## src/rtl/shift_reg_seq_if.sv

```systemverilog
// Operand/result bundle for the shift/rotate unit.
// The master side drives the request and operand; the slave side returns the
// working register and its status flags.
interface shift_reg_seq_if #(
    parameter int WIDTH = 16
);
    localparam int AMT_W = $clog2(WIDTH);

    logic             start;
    logic [2:0]       mode;
    logic [AMT_W-1:0] amt;
    logic [WIDTH-1:0] din;
    logic [WIDTH-1:0] dout;
    logic             carry;
    logic             busy;
    logic             done;

    modport master (
        output start, mode, amt, din,
        input  dout, carry, busy, done
    );

    modport slave (
        input  start, mode, amt, din,
        output dout, carry, busy, done
    );
endinterface

```

## src/rtl/shift_reg_seq.sv

```systemverilog
// Multi-cycle shift/rotate unit.
// Loads a word, then shifts or rotates it by one bit position per clock for
// the requested amount. A one-cycle done pulse marks the result. Mode,
// amount and operand are captured at the accept edge and stay frozen until
// the operation ends.
module shift_reg_seq #(
    parameter int WIDTH = 16
) (
    input  logic           clk,
    input  logic           rst_n,
    shift_reg_seq_if.slave bus
);
    localparam int AMT_W = $clog2(WIDTH);
    localparam logic [AMT_W-1:0] ONE = AMT_W'(1);

    typedef enum logic [1:0] {
        IDLE  = 2'd0,
        SHIFT = 2'd1,
        DONE  = 2'd2
    } state_t;

    // Mode encodings. Codes 101-111 fall through to the default branch (HOLD).
    typedef enum logic [2:0] {
        OP_LSL = 3'b000,
        OP_LSR = 3'b001,
        OP_ASR = 3'b010,
        OP_ROL = 3'b011,
        OP_ROR = 3'b100
    } op_t;

    state_t           state_q, state_nxt;
    logic [WIDTH-1:0] data_q,  data_nxt;
    logic             carry_q, carry_nxt;
    logic [AMT_W-1:0] count_q, count_nxt;
    logic [2:0]       mode_q,  mode_nxt;

    // Next-state and datapath: accept a request, or step the shift by one bit.
    always_comb begin
        // NOTE: every variable gets a default before any branch. A path that
        // leaves one of them unassigned would infer a latch.
        state_nxt = state_q;
        data_nxt  = data_q;
        carry_nxt = carry_q;
        count_nxt = count_q;
        mode_nxt  = mode_q;

        unique case (state_q)
            IDLE, DONE: begin
                if (bus.start) begin
                    data_nxt  = bus.din;
                    mode_nxt  = bus.mode;
                    count_nxt = bus.amt;
                    carry_nxt = 1'b0;
                    state_nxt = (bus.amt != '0) ? SHIFT : DONE;
                end else begin
                    state_nxt = IDLE;
                end
            end
            SHIFT: begin
                case (mode_q)
                    OP_LSL: begin
                        data_nxt  = {data_q[WIDTH-2:0], 1'b0};
                        carry_nxt = data_q[WIDTH-1];
                    end
                    OP_LSR: begin
                        data_nxt  = {1'b0, data_q[WIDTH-1:1]};
                        carry_nxt = data_q[0];
                    end
                    OP_ASR: begin
                        data_nxt  = {data_q[WIDTH-1], data_q[WIDTH-1:1]};
                        carry_nxt = data_q[0];
                    end
                    OP_ROL: begin
                        data_nxt  = {data_q[WIDTH-2:0], data_q[WIDTH-1]};
                        carry_nxt = data_q[WIDTH-1];
                    end
                    OP_ROR: begin
                        data_nxt  = {data_q[0], data_q[WIDTH-1:1]};
                        carry_nxt = data_q[0];
                    end
                    default: begin
                        // HOLD still spends one cycle per count.
                        data_nxt  = data_q;
                        carry_nxt = 1'b0;
                    end
                endcase
                count_nxt = count_q - ONE;
                if (count_q == ONE) begin
                    state_nxt = DONE;
                end
            end
            default: state_nxt = IDLE;
        endcase
    end

    // State and datapath registers. Reset aborts any operation in flight.
    always_ff @(posedge clk or negedge rst_n) begin
        // NOTE: all state is cleared on reset and updated with non-blocking
        // assignments. Blocking ones here would race with other
        // clocked readers.
        if (!rst_n) begin
            state_q <= IDLE;
            data_q  <= '0;
            carry_q <= 1'b0;
            count_q <= '0;
            mode_q  <= '0;
        end else begin
            state_q <= state_nxt;
            data_q  <= data_nxt;
            carry_q <= carry_nxt;
            count_q <= count_nxt;
            mode_q  <= mode_nxt;
        end
    end

    // All outputs come straight from registers, with no input-to-output path.
    assign bus.dout  = data_q;
    assign bus.carry = carry_q;
    assign bus.busy  = (state_q == SHIFT);
    assign bus.done  = (state_q == DONE);
endmodule

```

## src/flat_wrapper.sv

```systemverilog
// flat-port wrapper written by rule: the top's interface ports become plain ports
module shift_reg_seq_flat 
#(
    parameter int WIDTH = 16
)
  (clk, rst_n, bus_start, bus_mode, bus_amt, bus_din, bus_dout, bus_carry, bus_busy, bus_done);
  shift_reg_seq_if #(.WIDTH(WIDTH)) bus_i ();
  input  logic clk;
  input  logic rst_n;
  input wire logic [$bits(bus_i.start)-1:0] bus_start;
  input wire logic [$bits(bus_i.mode)-1:0] bus_mode;
  input wire logic [$bits(bus_i.amt)-1:0] bus_amt;
  input wire logic [$bits(bus_i.din)-1:0] bus_din;
  output wire logic [$bits(bus_i.dout)-1:0] bus_dout;
  output wire logic [$bits(bus_i.carry)-1:0] bus_carry;
  output wire logic [$bits(bus_i.busy)-1:0] bus_busy;
  output wire logic [$bits(bus_i.done)-1:0] bus_done;
  assign bus_i.start = bus_start;
  assign bus_i.mode = bus_mode;
  assign bus_i.amt = bus_amt;
  assign bus_i.din = bus_din;
  assign bus_dout = bus_i.dout;
  assign bus_carry = bus_i.carry;
  assign bus_busy = bus_i.busy;
  assign bus_done = bus_i.done;
  shift_reg_seq #(.WIDTH(WIDTH)) u_core (.clk(clk), .rst_n(rst_n), .bus(bus_i));
endmodule
```

## config.mk

```make
export PLATFORM = asap7
export DESIGN_NAME = shift_reg_seq_flat
export DESIGN_NICKNAME = d
export VERILOG_FILES = /design/src/rtl/shift_reg_seq_if.sv /design/src/rtl/shift_reg_seq.sv /design/src/flat_wrapper.sv
export SDC_FILE = /design/constraint.sdc
export NUM_CORES = 1
export LEC_CHECK = 0
export ABC_AREA = 1
export BUFFER_PORTS_ARGS = -buffer_cell BUFx2_ASAP7_75t_R
export CAP_MARGIN = 0
export CORE_MARGIN = 1
export CORE_UTILIZATION = 30
export CORNER = TC
export DETAILED_ROUTE_END_ITERATION = 10
export PLACE_DENSITY = 0.55
export SLEW_MARGIN = 20
export SYNTH_ARGS = -nofsm -noshare
export SYNTH_HDL_FRONTEND = slang
export SYNTH_SLANG_ARGS = --single-unit
```

## constraint.sdc

```tcl
# times in ps, capacitances in fF
create_clock -name clk -period 339 [get_ports clk]
set_clock_uncertainty 5 [all_clocks]
set_input_delay 33.9 -clock clk [delete_from_list [all_inputs] [get_ports clk]]
set_output_delay 33.9 -clock clk [all_outputs]
set_load 2 [all_outputs]
```

After elaboration in Yosys (flattened, before gate mapping)
Index checks and enable logic that the tools add are counted.
- register bits after elaboration: 26
- latch bits: 0
- memory bits (writable): 0
- memory bits (read-only): 0
- bits of input ports: 26
- output and inout port bits: 19
- memories: 0
- add/sub/neg operators: 1
- multiply operators: 0
- div/mod/pow operators: 0
- magnitude comparators: 0
- equal/unequal tests: 12
- shift operators: 0
- muxes and demuxes: 12
- bitwise gates (word level): 0
- reduce and logical (&&, ||, !) cells: 11
- operators with widths (cell ; number):
    16-bit case mux with 5 select lines ; 1
    16-bit case mux with 2 select lines ; 1
    16-bit 2-to-1 mux ; 1
    4-bit case mux with 2 select lines ; 1
    3-bit by 2-bit equality test with 1-bit output, second input constant ; 2
    2-bit 2-to-1 mux ; 3
    6-bit by 1-bit inequality test with 1-bit output, second input constant ; 1
    5-bit by 1-bit inequality test with 1-bit output, second input constant ; 1
    4-bit by 1-bit equality test with 1-bit output, second input constant ; 1
    4-bit 2-to-1 mux ; 1
    2-bit inequality test, second input constant ; 2
    1-bit case mux with 2 select lines ; 2
    2-bit case mux with 2 select lines ; 1
    2-bit AND reduction ; 2
    4-bit AND reduction ; 1
    4-bit nonzero test ; 1
    2-bit OR reduction ; 2
    4-bit by 1-bit subtractor with 4-bit output, second input constant ; 1
    3-bit by 1-bit equality test with 1-bit output, second input constant ; 1
    3-bit equality test, second input constant ; 1
    3-bit zero test ; 1
    3-bit AND reduction ; 1
    3-bit OR reduction ; 1
    2-bit by 1-bit equality test with 1-bit output, second input constant ; 1
    other kinds (5) ; 5

Depth between registers and ports, before layout
Gate-level depths: netlist of the first run.
- depth after elaboration: 4
- depth in mapped cells: 8

Worst setup path before layout of the first run
Ideal clock, no wire load.
- path kind: reg2reg
- start point: register u_core.state_q[0]
- end point: register u_core.data_q[12] (netlist: u_core.bus.dout[12])
- setup time: 24.4 ps
- arrival: 250.4 ps
- required time: 309.6 ps
- slack: 59.2 ps
- stages on the path, launching flop included: 9
- path buffers: 2
- path through: DFFASRHQNx1 INVx3 NAND2x2 OR3x1 BUFx6f NAND2x2 BUFx6f NOR2x1 AOI21x1
- word-level cells in the longest chain between the ends: 4
- elaborated cells on any way between the ends: 9
- classes of those cells: eq/ne (4); mux (1); reduce/logical (4)
- RTL lines (element ; RTL line ; source):
    from (decl) ; shift_reg_seq.sv:31 ; state_t state_q, state_nxt;
    from (signal assigned) ; shift_reg_seq.sv:108 ; state_q <= state_nxt;
    2-bit equality test or 2-bit zero test (tied branches) ; shift_reg_seq.sv:47 ; unique case (state_q)
    2-bit OR reduction ; shift_reg_seq.sv:47 ;
    2-bit inequality test (no source line) or 2-bit nonzero test (tied branches) ; - ;
    3-bit AND reduction (no source line) ; - ;
    to (signal assigned) ; shift_reg_seq.sv:109 ; data_q <= data_nxt;
    to (decl) ; shift_reg_seq.sv:32 ; logic [WIDTH-1:0] data_q, data_nxt;
Parallel ways exist; a longest one is shown, timed or not.
A chain may end at the register's enable or synchronous reset.

Final worst setup path of the first run
- start point: register u_core.state_q[0]
- end point: register u_core.data_q[4] (netlist: u_core.bus.dout[4])
Same word-level chain as after synthesis.

==> results of run 1 <==
==> sequential cells by signal, summed over array words and instances (netlist names) <==
signal and count:
u_core.mode_q 3, u_core.bus.dout 16, u_core.count_q 4, u_core.state_q 2, u_core.bus.carry 1
==> layout by cell type (no fill, tap or decap) <==
| cell | instances |
|---|---|
| NAND2x2_ASAP7_75t_R | 2 |
| OA22x2_ASAP7_75t_R | 1 |
| AOI21x1_ASAP7_75t_R | 46 |
| OA21x2_ASAP7_75t_R | 4 |
| DFFASRHQNx1_ASAP7_75t_R | 26 |
| TIEHIx1_ASAP7_75t_R | 26 |
| NOR2x2_ASAP7_75t_R | 1 |
| AND3x1_ASAP7_75t_R | 4 |
| BUFx3_ASAP7_75t_R | 4 |
| AO21x1_ASAP7_75t_R | 12 |
| NAND2x1_ASAP7_75t_R | 24 |
| AO221x1_ASAP7_75t_R | 1 |
| XNOR2x2_ASAP7_75t_R | 1 |
| NAND3x1_ASAP7_75t_R | 2 |
| XOR2x2_ASAP7_75t_R | 1 |
| AND2x2_ASAP7_75t_R | 15 |
| BUFx2_ASAP7_75t_R | 52 |
| NOR2x1_ASAP7_75t_R | 19 |
| OR2x2_ASAP7_75t_R | 1 |
| OR3x1_ASAP7_75t_R | 3 |
| OR4x1_ASAP7_75t_R | 1 |
| BUFx8_ASAP7_75t_R | 1 |
| INVx1_ASAP7_75t_R | 26 |
| INVx3_ASAP7_75t_R | 1 |
| BUFx6f_ASAP7_75t_R | 1 |
| OAI21x1_ASAP7_75t_R | 18 |
==> worst max path at each step <==
stage,slack [ps],from,to,cells past startpoint
6_report,42,u_core.state_q[0]$_DFFE_PN0P_,u_core.bus.dout[4]$_DFFE_PN0P_,6
2_1_floorplan,59,u_core.state_q[0]$_DFFE_PN0P_,u_core.bus.dout[12]$_DFFE_PN0P_,8
5_1_grt,27,u_core.state_q[0]$_DFFE_PN0P_,u_core.bus.dout[7]$_DFFE_PN0P_,6
4_1_cts,40,u_core.state_q[0]$_DFFE_PN0P_,u_core.bus.dout[3]$_DFFE_PN0P_,6
3_3_place_gp,50,u_core.state_q[0]$_DFFE_PN0P_,u_core.bus.dout[14]$_DFFE_PN0P_,6
3_5_place_dp,44,u_core.state_q[0]$_DFFE_PN0P_,u_core.bus.dout[6]$_DFFE_PN0P_,6
==> worst max-delay path, delay by kind of cell (launching register included) <==
family | cells | cell delay, ps
compound gates | 1 | 14
simple gates | 4 | 145
buf+inv | 1 | 24
flops | 1 | 88
==> cells in the mapped netlist (all sizes together) <==
library cell,number,area share (%)
AND2,15,4.6
AND3,4,1.2
AO21,12,3.7
AO221,1,0.51
AOI21,46,19
BUF,12,3.9
DFFASRHQN,26,35
INV,27,4.3
NAND2,26,8.4
NAND3,2,1.1
NOR2,20,6.4
OA21,4,1.4
OA22,1,0.51
OAI21,18,7.4
OR2,1,0.31
OR3,3,0.92
OR4,1,0.36
TIEHI,1,0.15
XNOR2,1,0.56
XOR2,1,0.56
==> routing by layer <==
metal | share of wire, % | track usage, %
M2 | 41 | 12.6
M7 | 0 | 0
M4 | 8.7 | 2.09
M3 | 48 | 11.7
M6 | 0 | 0
M5 | 2.7 | 1.10
==> where the power goes <==
| part | internal [mW] | switching [mW] |
|---|---|---|
| logic | 0.208 | 0.345 |
| registers | 0.163 | 0.0614 |
| clock network | 0.0191 | 0.0297 |
==> cell families after synthesis <==
kind of cell	Yosys count	synth area share, %
AO/OA/AOI/OAI	82	32.5
flip-flops	26	34.7
XOR/XNOR	2	1.13
buffers and inverters	39	8.17
other	1	0.154
AND/OR/NAND/NOR	72	23.4
==> area by class of cell <==
class	count	area, um2
multi-input combinational	156	16.2
fill	515	56.5
tie	26	1.14
sequential	26	9.86
inverter	27	1.21
tap	70	2.04
clock buffer	4	0.394
timing repair buffer	54	4.07
==> metrics by stage <==
step                hold slack [ps]  cells  instance area, um2  setup slack (ps)  utilization, %
floorplan                      7.74    247                29.5              59.2               -
global placement               54.4    354                34.1              50.2            37.4
detailed placement             53.9    354                34.1              44.3            37.4
CTS                            3.30    363                34.9              40.3            38.2
global route                   2.47    363                34.9              27.1            38.2
finish                         1.66    363                34.9              42.5            38.2
==> timing repair <==
action,CTS,global route
hold endpoints to repair,30,0
setup endpoints to repair,0,0
hold buffers,5,0
==> Implementation_results.wiki, run 1 <==
{| class="wikitable"
! Metric !! Value
|-
| Layout Area Growth over Synthesis || 22.9%
|-
| Critical path class || reg -> reg
|-
| Sum of internal, switching and leakage power || 0.825 mW
|-
| Data required time at the worst endpoint || roughly 370 ps
|-
| Post-Syn Area per Cell || ~0.13 um2
|-
| Number of levels in the clock H-tree || 1
|-
| TritonCTS clock tree || built
|-
| Setup TNS || 0 ps
|-
| Number of flip-flops and latches in the synthesized netlist || 26
|-
| Cell depth of the worst flop-to-flop path || 6
|-
| DP HPWL || 445 um
|-
| Leak Pwr || roughly 22 nW
|-
| Height of the die || 11.7 um
|-
| Max Fclk || ~3.4 GHz
|-
| Number of distinct library cells after synthesis || 25
|-
| First-pass iteration count of the detailed router || 3
|-
| Element type at the critical path end || flop
|-
| Clk root buf || BUFx2_ASAP7_75t_R
|-
| Ratio of cells with drive above 1 in the final layout || between 20% and 30%
|-
| Biggest fanout along the worst timing path || 15
|-
| Final hold violation count || 0
|-
| Area of the mapped netlist || 28.4 um2
|-
| Slowest cell delay on critical path || slightly below 90 ps
|-
| Nets@finish || 320
|-
| Crit path time final || approximately 300 ps
|-
| Slack of the worst reg-to-reg path || 42 ps
|-
| M3 wire length || 286 um
|-
| Global route total overflow || 0
|-
| Arrival time of data at the critical path endpoint || around 330 ps
|-
| Number of vias after detailed routing || 2095
|-
| Setup repair bufs after CTS || 0
|-
| Post-route DRC || 0
|-
| Run status || finished, final reports clean
|-
| End of the worst register-to-register path || u_core.bus.dout[4]$_DFFE_PN0P_
|-
| Max-slew violation count || 0
|-
| Initial detailed-routing violation count || 37
|-
| Cells resized by post-CTS repair || 0
|-
| Power density over cell area || around 24000 mW/mm2
|-
| Insertion delay of the later-clocked pin in the worst-skew pair || about 53 ps
|-
| Cts bufs inserted || 3
|-
| Max Cap Violations || 0
|-
| Deepest clock path buffer count || 2
|-
| Class of the tightest hold or removal check || in -> async
|-
| Standard cell with the maximum stage delay on the critical path || DFFASRHQNx1_ASAP7_75t_R
|-
| Synthesized netlist cell count || 222
|-
| Via density per instance || 5.77
|-
| Post-route clock period utilization || between 80% and 90%
|-
| Launch instance of the worst register-to-register path || u_core.state_q[0]$_DFFE_PN0P_
|-
| Vias in the first global route || 2131
|-
| Number of diodes added for antenna fixing || 0
|-
| Horiz. Die Dim || around 12 um
|-
| Worst slew pin tran || ~120 ps
|-
| Relative max-transition margin || 62.7%
|-
| Placeable core region || around 91 um2
|-
| First-pass GRT wire length || between 1000 and 1500 um
|-
| Worst path cell trace || INVx3, NAND2x2, OR3x1, NAND2x2, NOR2x1, AOI21x1
|-
| M2 layer wirelength in the final routing || 243 um
|-
| Top Ports || 45
|-
| Yosys warns || 1
|-
| Standard-cell rows || 35
|-
| Most common cell type on the critical path || NAND2x2_ASAP7_75t_R
|-
| Overall die area || between 100 and 150 um2
|-
| Wire length per cell after detailed routing || 1.65 um
|-
| Maximum number of pins on one net before global-route repair || 30
|-
| Peak VDD IR || ~5500 uV
|-
| Weighted congestion at the end of routability-driven global placement || slightly above 0.5
|-
| GR Util All Layers || under 10%
|-
| Quantity of I/O buffers inserted on ports || 44
|-
| Setup-violating endpoint count in the final report || 0
|-
| Initial cell density of the core || 31.1%
|-
| Kind of start point of the critical path || flop
|-
| Clock transition at the register clock pins on the worst setup and hold paths after CTS || 48 ps
|-
| Remaining number of nets flagged by the antenna check after routing || 0
|-
| Sink Count || 26
|-
| Setup repair after global routing missed its margin || false
|-
| Wire length on M4 || about 52 um
|-
| Portion of the post-synthesis area used by sequential elements || a little over a third
|-
| Wire length after detailed routing || approximately 600 um
|}
(Power assumes the default switching activity.)
==> run 2: changes to the inputs <==
==> constraint.sdc (replaced) <==
# times in ps, capacitances in fF
create_clock -name clk -period 370 [get_ports clk]
set_clock_uncertainty 5 [all_clocks]
set_input_delay 37 -clock clk [delete_from_list [all_inputs] [get_ports clk]]
set_output_delay 37 -clock clk [all_outputs]
set_load 2 [all_outputs]
==> run 2 against run 1 <==
Compared with the run above:
- flip-flop and latch count is the same
- critical path depth shrank 1
- non-clock buffer count shrank 3
- combinational power shrank 8.3%
- register-to-register slack gained 14 ps
- utilization shrank 0.24 points
- wire length grew 2.7%
- sequential power shrank 8%
- global-route usage shrank 0.064 points
- power shrank 8.3%
- cell count shrank 0.83%
- worst hold slack gained 1.7 ps
- critical path type is now reg -> out
==> Implementation_results.wiki, run 2 (same netlist as run 1, synthesis figures left out) <==
{| class="wikitable"
! Metric !! Value
|-
| Run status || finished, final reports clean
|-
| Global route total overflow || 0 (unchanged)
|-
| Leak Pwr || 21.4 nW (-0.95%)
|-
| M2 layer wirelength in the final routing || 264 um (+8.6%)
|-
| Setup TNS || 0 ps (unchanged)
|-
| Number of diodes added for antenna fixing || 0 (unchanged)
|-
| First-pass iteration count of the detailed router || 2 (-1)
|-
| Initial cell density of the core || 31.1% (unchanged)
|-
| Setup repair after global routing missed its margin || false
|-
| Nets@finish || 317 (-0.94%)
|-
| First-pass GRT wire length || 980 um (-2.1%)
|-
| Post-route DRC || 0 (unchanged)
|-
| Horiz. Die Dim || 11.7 um (unchanged)
|-
| Data required time at the worst endpoint || 328 ps (-41 ps)
|-
| Kind of start point of the critical path || flop
|-
| Top Ports || 45 (unchanged)
|-
| Power density over cell area || 21800 mW/mm2 (-7.7%)
|-
| Sink Count || 26 (unchanged)
|-
| Vias in the first global route || 2080 (-2.4%)
|-
| TritonCTS clock tree || built
|-
| Switching share of total power || 52.9% (+0.074 points)
|-
| Number of vias after detailed routing || 2121 (+1.2%)
|-
| Max Cap Violations || 0 (unchanged)
|-
| Post-route clock period utilization || a little over nine tenths
|-
| Cts bufs inserted || 3 (unchanged)
|-
| Power share of the combinational group || 66.9% (about the same)
|-
| Layout Area Growth over Synthesis || 22.1%
|-
| Final hold violation count || 0 (unchanged)
|-
| P_int || 0.357 mW (-8.5%)
|-
| Commonest non-fill, non-tap cell in the layout || BUFx2_ASAP7_75t_R
|-
| Flip-flop count of the largest register after layout || 16 (unchanged)
|-
| M3 wire length || 295 um (+3.1%)
|-
| Critical path class || reg -> out
|-
| Max-slew violation count || 0 (unchanged)
|-
| Peak VDD IR || 4970 uV (-10%)
|-
| Most used cells in the layout excluding fill and tap cells || 49 x BUFx2_ASAP7_75t_R, 46 x AOI21x1_ASAP7_75t_R, 26 x INVx1_ASAP7_75t_R, 26 x DFFASRHQNx1_ASAP7_75t_R, 26 x TIEHIx1_ASAP7_75t_R
|-
| Sum of internal, switching and leakage power || 0.757 mW (-8.3%)
|-
| Clock transition at the register clock pins on the worst setup and hold paths after CTS || 48 ps (about the same)
|-
| Hold slack final || 3.39 ps (+1.73 ps)
|-
| Ratio of cells with drive above 1 in the final layout || 28.3% (-0.73 points)
|-
| Initial detailed-routing violation count || 37 (unchanged)
|-
| Quantity of I/O buffers inserted on ports || 44 (unchanged)
|-
| Number of levels in the clock H-tree || 1 (unchanged)
|-
| Arrival time of data at the critical path endpoint || 312 ps (-15 ps)
|-
| Biggest fanout along the worst timing path || 22 (+7)
|-
| Clk root buf || BUFx2_ASAP7_75t_R
|-
| Remaining number of nets flagged by the antenna check after routing || 0 (unchanged)
|-
| Crit path time final || 354 ps
|-
| Overall die area || 138 um2 (unchanged)
|-
| Via density per instance || 5.89 (+2.1%)
|-
| Height of the die || 11.7 um (unchanged)
|-
| Element type at the critical path end || output port
|-
| Wire length on M4 || 38 um (-27%)
|-
| Cells resized by post-CTS repair || 0 (unchanged)
|-
| Share of total power in the clock network || 5.8% (about the same)
|-
| Weighted congestion at the end of routability-driven global placement || 0.511 (+1.5%)
|-
| Switching power || 0.400 mW (-8.2%)
|-
| Part of the power in registers || 27.3% (about the same)
|-
| GR Util All Layers || 5.60% (-0.064 points)
|-
| Insertion delay of the later-clocked pin in the worst-skew pair || 52 ps (about the same)
|-
| Wire length per cell after detailed routing || 1.71 um (+3.5%)
|-
| Deepest clock path buffer count || 2 (unchanged)
|-
| Standard-cell rows || 35 (unchanged)
|-
| Slack of the worst reg-to-reg path || 56 ps (+14 ps)
|-
| Maximum number of pins on one net before global-route repair || 27 (-10%)
|-
| Non-filler cells, final || 360 (-0.83%)
|-
| Wire length after detailed routing || 615 um (+2.7%)
|-
| Worst slew pin tran || 124 ps (+4.73 ps)
|-
| Number of placed instances with taps included || 354 (unchanged)
|-
| Class of the tightest hold or removal check || in -> reg
|-
| Max Fclk || 2.83 GHz
|-
| DP HPWL || 444 um (-0.22%)
|-
| Relative max-transition margin || 61.2% (-1.5 points)
|-
| Setup-violating endpoint count in the final report || 0 (unchanged)
|-
| Placeable core region || 91.3 um2 (unchanged)
|}
## run 2: area by class of cell
cell class,count,area (um2)
Timing Repair Buffer,51,3.85
Clock buffer,4,0.394
Sequential cell,26,9.86
Tie cell,26,1.14
Fill cell,494,56.7
Tap cell,70,2.04
Inverter,27,1.21
Multi-Input combinational cell,156,16.2
## run 2: path summary, 6_finish.rpt
kind,start,to,depth (start not counted)
setup reg to reg,u_core.state_q[0]$_DFFE_PN0P_,u_core.bus.dout[6]$_DFFE_PN0P_,6
hold / removal,bus_mode[2],u_core.mode_q[2]$_DFFE_PN0P_,3
min in group asynchronous,rst_n,u_core.bus.dout[10]$_DFFE_PN0P_,2
max in group asynchronous,rst_n,u_core.mode_q[1]$_DFFE_PN0P_,2
hold reg to reg,u_core.count_q[3]$_DFFE_PN0P_,u_core.count_q[3]$_DFFE_PN0P_,1
setup / recovery,u_core.state_q[0]$_DFFE_PN0P_,bus_busy,5
## run 2: through the flow
stage,util [%],area [um2],worst slack [ps]
finish,37.9,34.7,16.3
global route,37.9,34.7,1.51
CTS,37.9,34.7,15.4
detailed placement,37.4,34.1,59.8
global placement,37.4,34.1,66.2
floorplan,-,29.5,90.2
## run 2: timing repair
action	CTS	global route
setup buffers	0	0
setup endpoints to repair	0	0
endpoints found under the hold margin	27	0
hold buffers	2	0
## run 2: routing by layer
metal	vias to the layer above	share of wire, %	global-route usage (%)
M4	20	6.2	1.97
M3	78	48	11.3
M6	0	0	0
M5	0	2.4	0.974
M7	-	0	0
M1	831	-	-
M2	1192	43	12.9
## run 2: power by group through the flow
| stage | Sequential [mW] | Clock [mW] | Combinational, mW |
|---|---|---|---|
| floorplan | 0.200 | 0 | 0.449 |
| global placement | 0.210 | 0 | 0.509 |
| detailed placement | 0.210 | 0 | 0.512 |
| CTS | 0.207 | 0.0452 | 0.513 |
| global route | 0.210 | 0.0470 | 0.538 |
| finish | 0.206 | 0.0440 | 0.506 |
## run 2: critical path, cell delays in order (launching register included)
cell                     delay [ps]
DFFASRHQNx1_ASAP7_75t_R          87
INVx3_ASAP7_75t_R                21
NAND2x2_ASAP7_75t_R              43
BUFx6f_ASAP7_75t_R               45
INVx1_ASAP7_75t_R                26
BUFx2_ASAP7_75t_R                29
==> run 3: changes to the inputs <==
--- a/config.mk
+++ b/config.mk
@@ -5,14 +5,13 @@
 export SDC_FILE = /design/constraint.sdc
 export NUM_CORES = 1
 export LEC_CHECK = 0
-export ABC_AREA = 1
 export BUFFER_PORTS_ARGS = -buffer_cell BUFx2_ASAP7_75t_R
 export CAP_MARGIN = 0
 export CORE_MARGIN = 1
 export CORE_UTILIZATION = 30
 export CORNER = TC
 export DETAILED_ROUTE_END_ITERATION = 10
-export PLACE_DENSITY = 0.55
+export PLACE_DENSITY = 0.56
 export SLEW_MARGIN = 20
 export SYNTH_ARGS = -nofsm -noshare
 export SYNTH_HDL_FRONTEND = slang
==> run 3 against run 2 <==
Compared with the run above:
- global-route usage decreased by 0.60 points
- clock power is 17% lower
- critical path depth unchanged
- wire length shrank 13%
- critical path type unchanged
- register-to-register slack better by 18 ps
- clock-buffer cell count is 1 lower
- flip-flop and latch count is the same
==> Implementation_results.wiki, run 3 <==
{| class="wikitable"
! Metric !! Value
|-
| Switching share of total power || 47.1% (-5.7 points)
|-
| Slowest cell delay on critical path || 75 ps (-12 ps)
|-
| Clk root buf || BUFx2_ASAP7_75t_R
|-
| Power share of the combinational group || 67.3% (+0.4 points)
|-
| Max Fclk || 3.10 GHz (+9.6%)
|-
| End of the worst register-to-register path || u_core.bus.dout[15]$_DFFE_PN0P_
|-
| Worst slew pin tran || 118 ps (-5.70 ps)
|-
| Leak Pwr || 20.2 nW (-5.6%)
|-
| GR Util All Layers || 4.99% (-0.60 points)
|-
| Area share of and/or/nand/nor cells after synthesis || 8.16% (-15 points)
|-
| Initial detailed-routing violation count || 27 (-27%)
|-
| Buf+Inv Stages, Crit Path || 4 (unchanged)
|-
| Cells resized by post-CTS repair || 0 (unchanged)
|-
| Standard-cell rows || 34 (-2.9%)
|-
| Vias in the first global route || 1853 (-11%)
|-
| Switching power || 0.353 mW (-12%)
|-
| Number of vias after detailed routing || 1978 (-6.7%)
|-
| Post-route clock period utilization || 87.2% (-8.4 points)
|-
| Share of the synthesized netlist area taken by xor and xnor gates || 1.25% (+0.12 points)
|-
| Cell depth of the worst flop-to-flop path || 5 (-1)
|-
| Arrival time of data at the critical path endpoint || 281 ps (-31 ps)
|-
| Portion of the post-synthesis area used by sequential elements || 36.8% (+2.0 points)
|-
| Element type at the critical path end || output port
|-
| Finished Cell Area || 33.8 um2 (-2.5%)
|-
| Layout Area Growth over Synthesis || 26.0%
|-
| Max-slew violation count || 0 (unchanged)
|-
| Area fraction in compound gates after synthesis || 43.8% (+11 points)
|-
| First-pass GRT wire length || 873 um (-11%)
|-
| Launch instance of the worst register-to-register path || u_core.mode_q[0]$_DFFE_PN0P_
|-
| Top Ports || 45 (unchanged)
|-
| Setup repair bufs after CTS || 0 (unchanged)
|-
| Placeable core region || 86.3 um2 (-5.6%)
|-
| Most frequently used flop master after synthesis || DFFASRHQNx1_ASAP7_75t_R
|-
| Maximum number of pins on one net before global-route repair || 27 (unchanged)
|-
| Global route total overflow || 0 (unchanged)
|-
| Final hold violation count || 0 (unchanged)
|-
| Part of the power in registers || 27.8% (+0.5 points)
|-
| Relative max-transition margin || 63.0% (+1.8 points)
|-
| Wire length per cell after detailed routing || 1.63 um (-4.3%)
|-
| Sink Count || 26 (unchanged)
|-
| Horiz. Die Dim || 11.5 um (-2.3%)
|-
| Setup-violating endpoint count in the final report || 0 (unchanged)
|-
| Async set-or-reset flop fraction in the synthesized netlist || 100% (unchanged)
|-
| Library cell with the highest instance count after synthesis || INVx1_ASAP7_75t_R
|-
| Cts bufs inserted || 3 (unchanged)
|-
| Power density over cell area || 22200 mW/mm2 (+1.7%)
|-
| Kind of start point of the critical path || flop
|-
| Hold-critical path endpoint || u_core.state_q[1]$_DFFE_PN0P_
|-
| Number of distinct library cells after synthesis || 31 (+24%)
|-
| Flip-flop count of the largest register after layout || 16 (unchanged)
|-
| Commonest cells in the netlist || 27 x INVx1_ASAP7_75t_R, 26 x DFFASRHQNx1_ASAP7_75t_R, 18 x OA211x2_ASAP7_75t_R, 16 x AOI21x1_ASAP7_75t_R
|-
| Data required time at the worst endpoint || 328 ps (about the same)
|-
| Nets@finish || 285 (-10%)
|-
| Remaining number of nets flagged by the antenna check after routing || 0 (unchanged)
|-
| Combinational family with the most area after synthesis || compound AO/OA/AOI/OAI gates
|-
| Cell accounting for the most synthesized area || DFFASRHQNx1_ASAP7_75t_R
|-
| Biggest fanout along the worst timing path || 11 (-50%)
|-
| Peak VDD IR || 4800 uV (-3.6%)
|-
| Run status || finished, final reports clean
|-
| Setup TNS || 0 ps (unchanged)
|-
| Clock transition at the register clock pins on the worst setup and hold paths after CTS || 46 ps (-2 ps)
|-
| Hold slack final || 0.859 ps (-2.53 ps)
|-
| Initial cell density of the core || 31.1% (about the same)
|-
| Yosys warns || 1 (unchanged)
|-
| DP HPWL || 397 um (-11%)
|-
| Most used cells in the layout excluding fill and tap cells || 64 x BUFx2_ASAP7_75t_R, 27 x INVx1_ASAP7_75t_R, 26 x DFFASRHQNx1_ASAP7_75t_R, 26 x TIEHIx1_ASAP7_75t_R, 18 x OA211x2_ASAP7_75t_R
|-
| Wire length after detailed routing || 533 um (-13%)
|-
| Standard cell with the maximum stage delay on the critical path || DFFASRHQNx1_ASAP7_75t_R
|-
| Post-route DRC || 0 (unchanged)
|-
| Crit path time final || 323 ps (-31.0 ps)
|-
| Via density per instance || 6.07 (+3.0%)
|-
| Setup repair after global routing missed its margin || false
|-
| Critical path class || reg -> out
|-
| Number of levels in the clock H-tree || 1 (unchanged)
|-
| Class of the tightest hold or removal check || in -> reg
|-
| Number of diodes added for antenna fixing || 0 (unchanged)
|-
| Commonest non-fill, non-tap cell in the layout || BUFx2_ASAP7_75t_R
|-
| First-pass iteration count of the detailed router || 2 (unchanged)
|-
| CP top delay family || buffers and inverters
|-
| Insertion delay of the later-clocked pin in the worst-skew pair || 52 ps (about the same)
|-
| Max Cap Violations || 0 (unchanged)
|-
| CTS hold repair buffers || 17 (+15)
|-
| Top post-synthesis cells by area || DFFASRHQNx1_ASAP7_75t_R 37%, AO211x2_ASAP7_75t_R 12%, OA211x2_ASAP7_75t_R 7.8%
|-
| TritonCTS clock tree || built
|-
| Deepest clock path buffer count || 2 (unchanged)
|-
| DP Area || 32.3 um2 (-5.5%)
|-
| Weighted congestion at the end of routability-driven global placement || 0.527 (+3.0%)
|-
| Overall die area || 131 um2 (-4.6%)
|-
| Ratio of cells with drive above 1 in the final layout || 44.6% (+16 points)
|-
| Synthesized netlist cell count || 176 (-21%)
|-
| P_int || 0.397 mW (+11%)
|-
| Slack of the worst reg-to-reg path || 74 ps (+18 ps)
|-
| Number of flip-flops and latches in the synthesized netlist || 26 (unchanged)
|-
| Synthesized-area fraction occupied by adder cells || 0% (unchanged)
|-
| Share of total power in the clock network || 4.8% (-1.0 points)
|-
| Post-Syn Area per Cell || 0.152 um2 (+19%)
|-
| Area of the mapped netlist || 26.8 um2 (-5.5%)
|-
| Height of the die || 11.5 um (-2.3%)
|-
| Fill cell instance count of the final layout || 452 (-8.5%)
|-
| WHS Path Cells || 3 (unchanged)
|-
| Worst path cell trace || BUFx3, INVx2, NAND2x2, INVx1, BUFx2
|-
| Start point of the worst hold path || bus_amt[0]
|-
| Sum of internal, switching and leakage power || 0.750 mW (-0.90%)
|-
| Area fraction of the dominant cell type after synthesis || 36.8% (+2.0 points)
|-
| Quantity of I/O buffers inserted on ports || 44 (unchanged)
|}
[run 3: cell count changes in the layout (fill, tap and decap cells not counted), sizes merged, moves of 15 or more]
cell	delta
OAI21	-15
AOI21	-30
NOR2	-17
OA211	+18
NAND2	-20
[run 3: area by class of cell]
| type | count | area [um2] | area share, % |
|---|---|---|---|
| Multi-Input combinational cell | 108 | 14.3 | 42.3 |
| Sequential cell | 26 | 9.86 | 29.2 |
| Timing Repair Buffer | 66 | 5.00 | 14.8 |
| Tap cell | 68 | 1.98 | 5.87 |
| Inverter | 28 | 1.24 | 3.67 |
| Tie cell | 26 | 1.14 | 3.37 |
| Clock buffer | 3 | 0.219 | 0.647 |
| Clock inverter | 1 | 0.0729 | 0.216 |
[run 3: cell families (layout without fill, tap and decap cells)]
group / after synthesis / after routing
AO/OA/AOI/OAI: 83 / 83
buffers and inverters: 41 / 98
flip-flops: 26 / 26
AND/OR/NAND/NOR: 23 / 23
XOR/XNOR: 2 / 2
other: 1 / 26
[run 3: how the worst max path moves through the flow]
| stage | from | end | slack, ps | depth (start not counted) |
|---|---|---|---|---|
| floorplan | u_core.mode_q[2]$_DFFE_PN0P_ | u_core.bus.dout[14]$_DFFE_PN0P_ | 123 | 6 |
| global placement | u_core.mode_q[0]$_DFFE_PN0P_ | u_core.bus.dout[15]$_DFFE_PN0P_ | 86 | 5 |
| detailed placement | u_core.mode_q[0]$_DFFE_PN0P_ | u_core.bus.dout[15]$_DFFE_PN0P_ | 83 | 5 |
| CTS | u_core.state_q[0]$_DFFE_PN0P_ | bus_busy | 46 | 5 |
| global route | u_core.state_q[0]$_DFFE_PN0P_ | bus_busy | 37 | 5 |
| finish | u_core.state_q[0]$_DFFE_PN0P_ | bus_busy | 47 | 5 |
[run 3: power groups by stage]
| stage | registers [mW] | clock network (mW) | logic, mW |
|---|---|---|---|
| 2_1_floorplan | 0.197 | 0 | 0.465 |
| 3_3_place_gp | 0.213 | 0 | 0.505 |
| 3_5_place_dp | 0.213 | 0 | 0.506 |
| 4_1_cts | 0.209 | 0.0375 | 0.510 |
| 5_1_grt | 0.214 | 0.0391 | 0.533 |
| 6_report | 0.209 | 0.0363 | 0.505 |
[run 3: stage by stage]
step / utilization [%] / setup slack, ps / std cells
after floorplan: - / 123 / 201
after global placement: 37.4 / 86.1 / 305
after detailed placement: 37.4 / 82.7 / 305
after CTS: 39.2 / 45.8 / 326
after global routing: 39.2 / 36.8 / 326
final: 39.2 / 47.3 / 326
[run 3: worst register-to-register path: cells and delay by family (launching register included)]
kind                      cells  stage delay, ps
DFF                           1              95
AOI/OAI and AO/OA             3              87
buffers and inverters         1              40
xor gates and xnor gates      1              56
[run 3: layer usage]
| layer | routed length [um] | global-route usage, % |
|---|---|---|
| M4 | 45 | 1.89 |
| M2 | 227 | 12.2 |
| M5 | 15 | 1.12 |
| M6 | 0 | 0 |
| M7 | 0 | 0 |
| M3 | 244 | 9.20 |
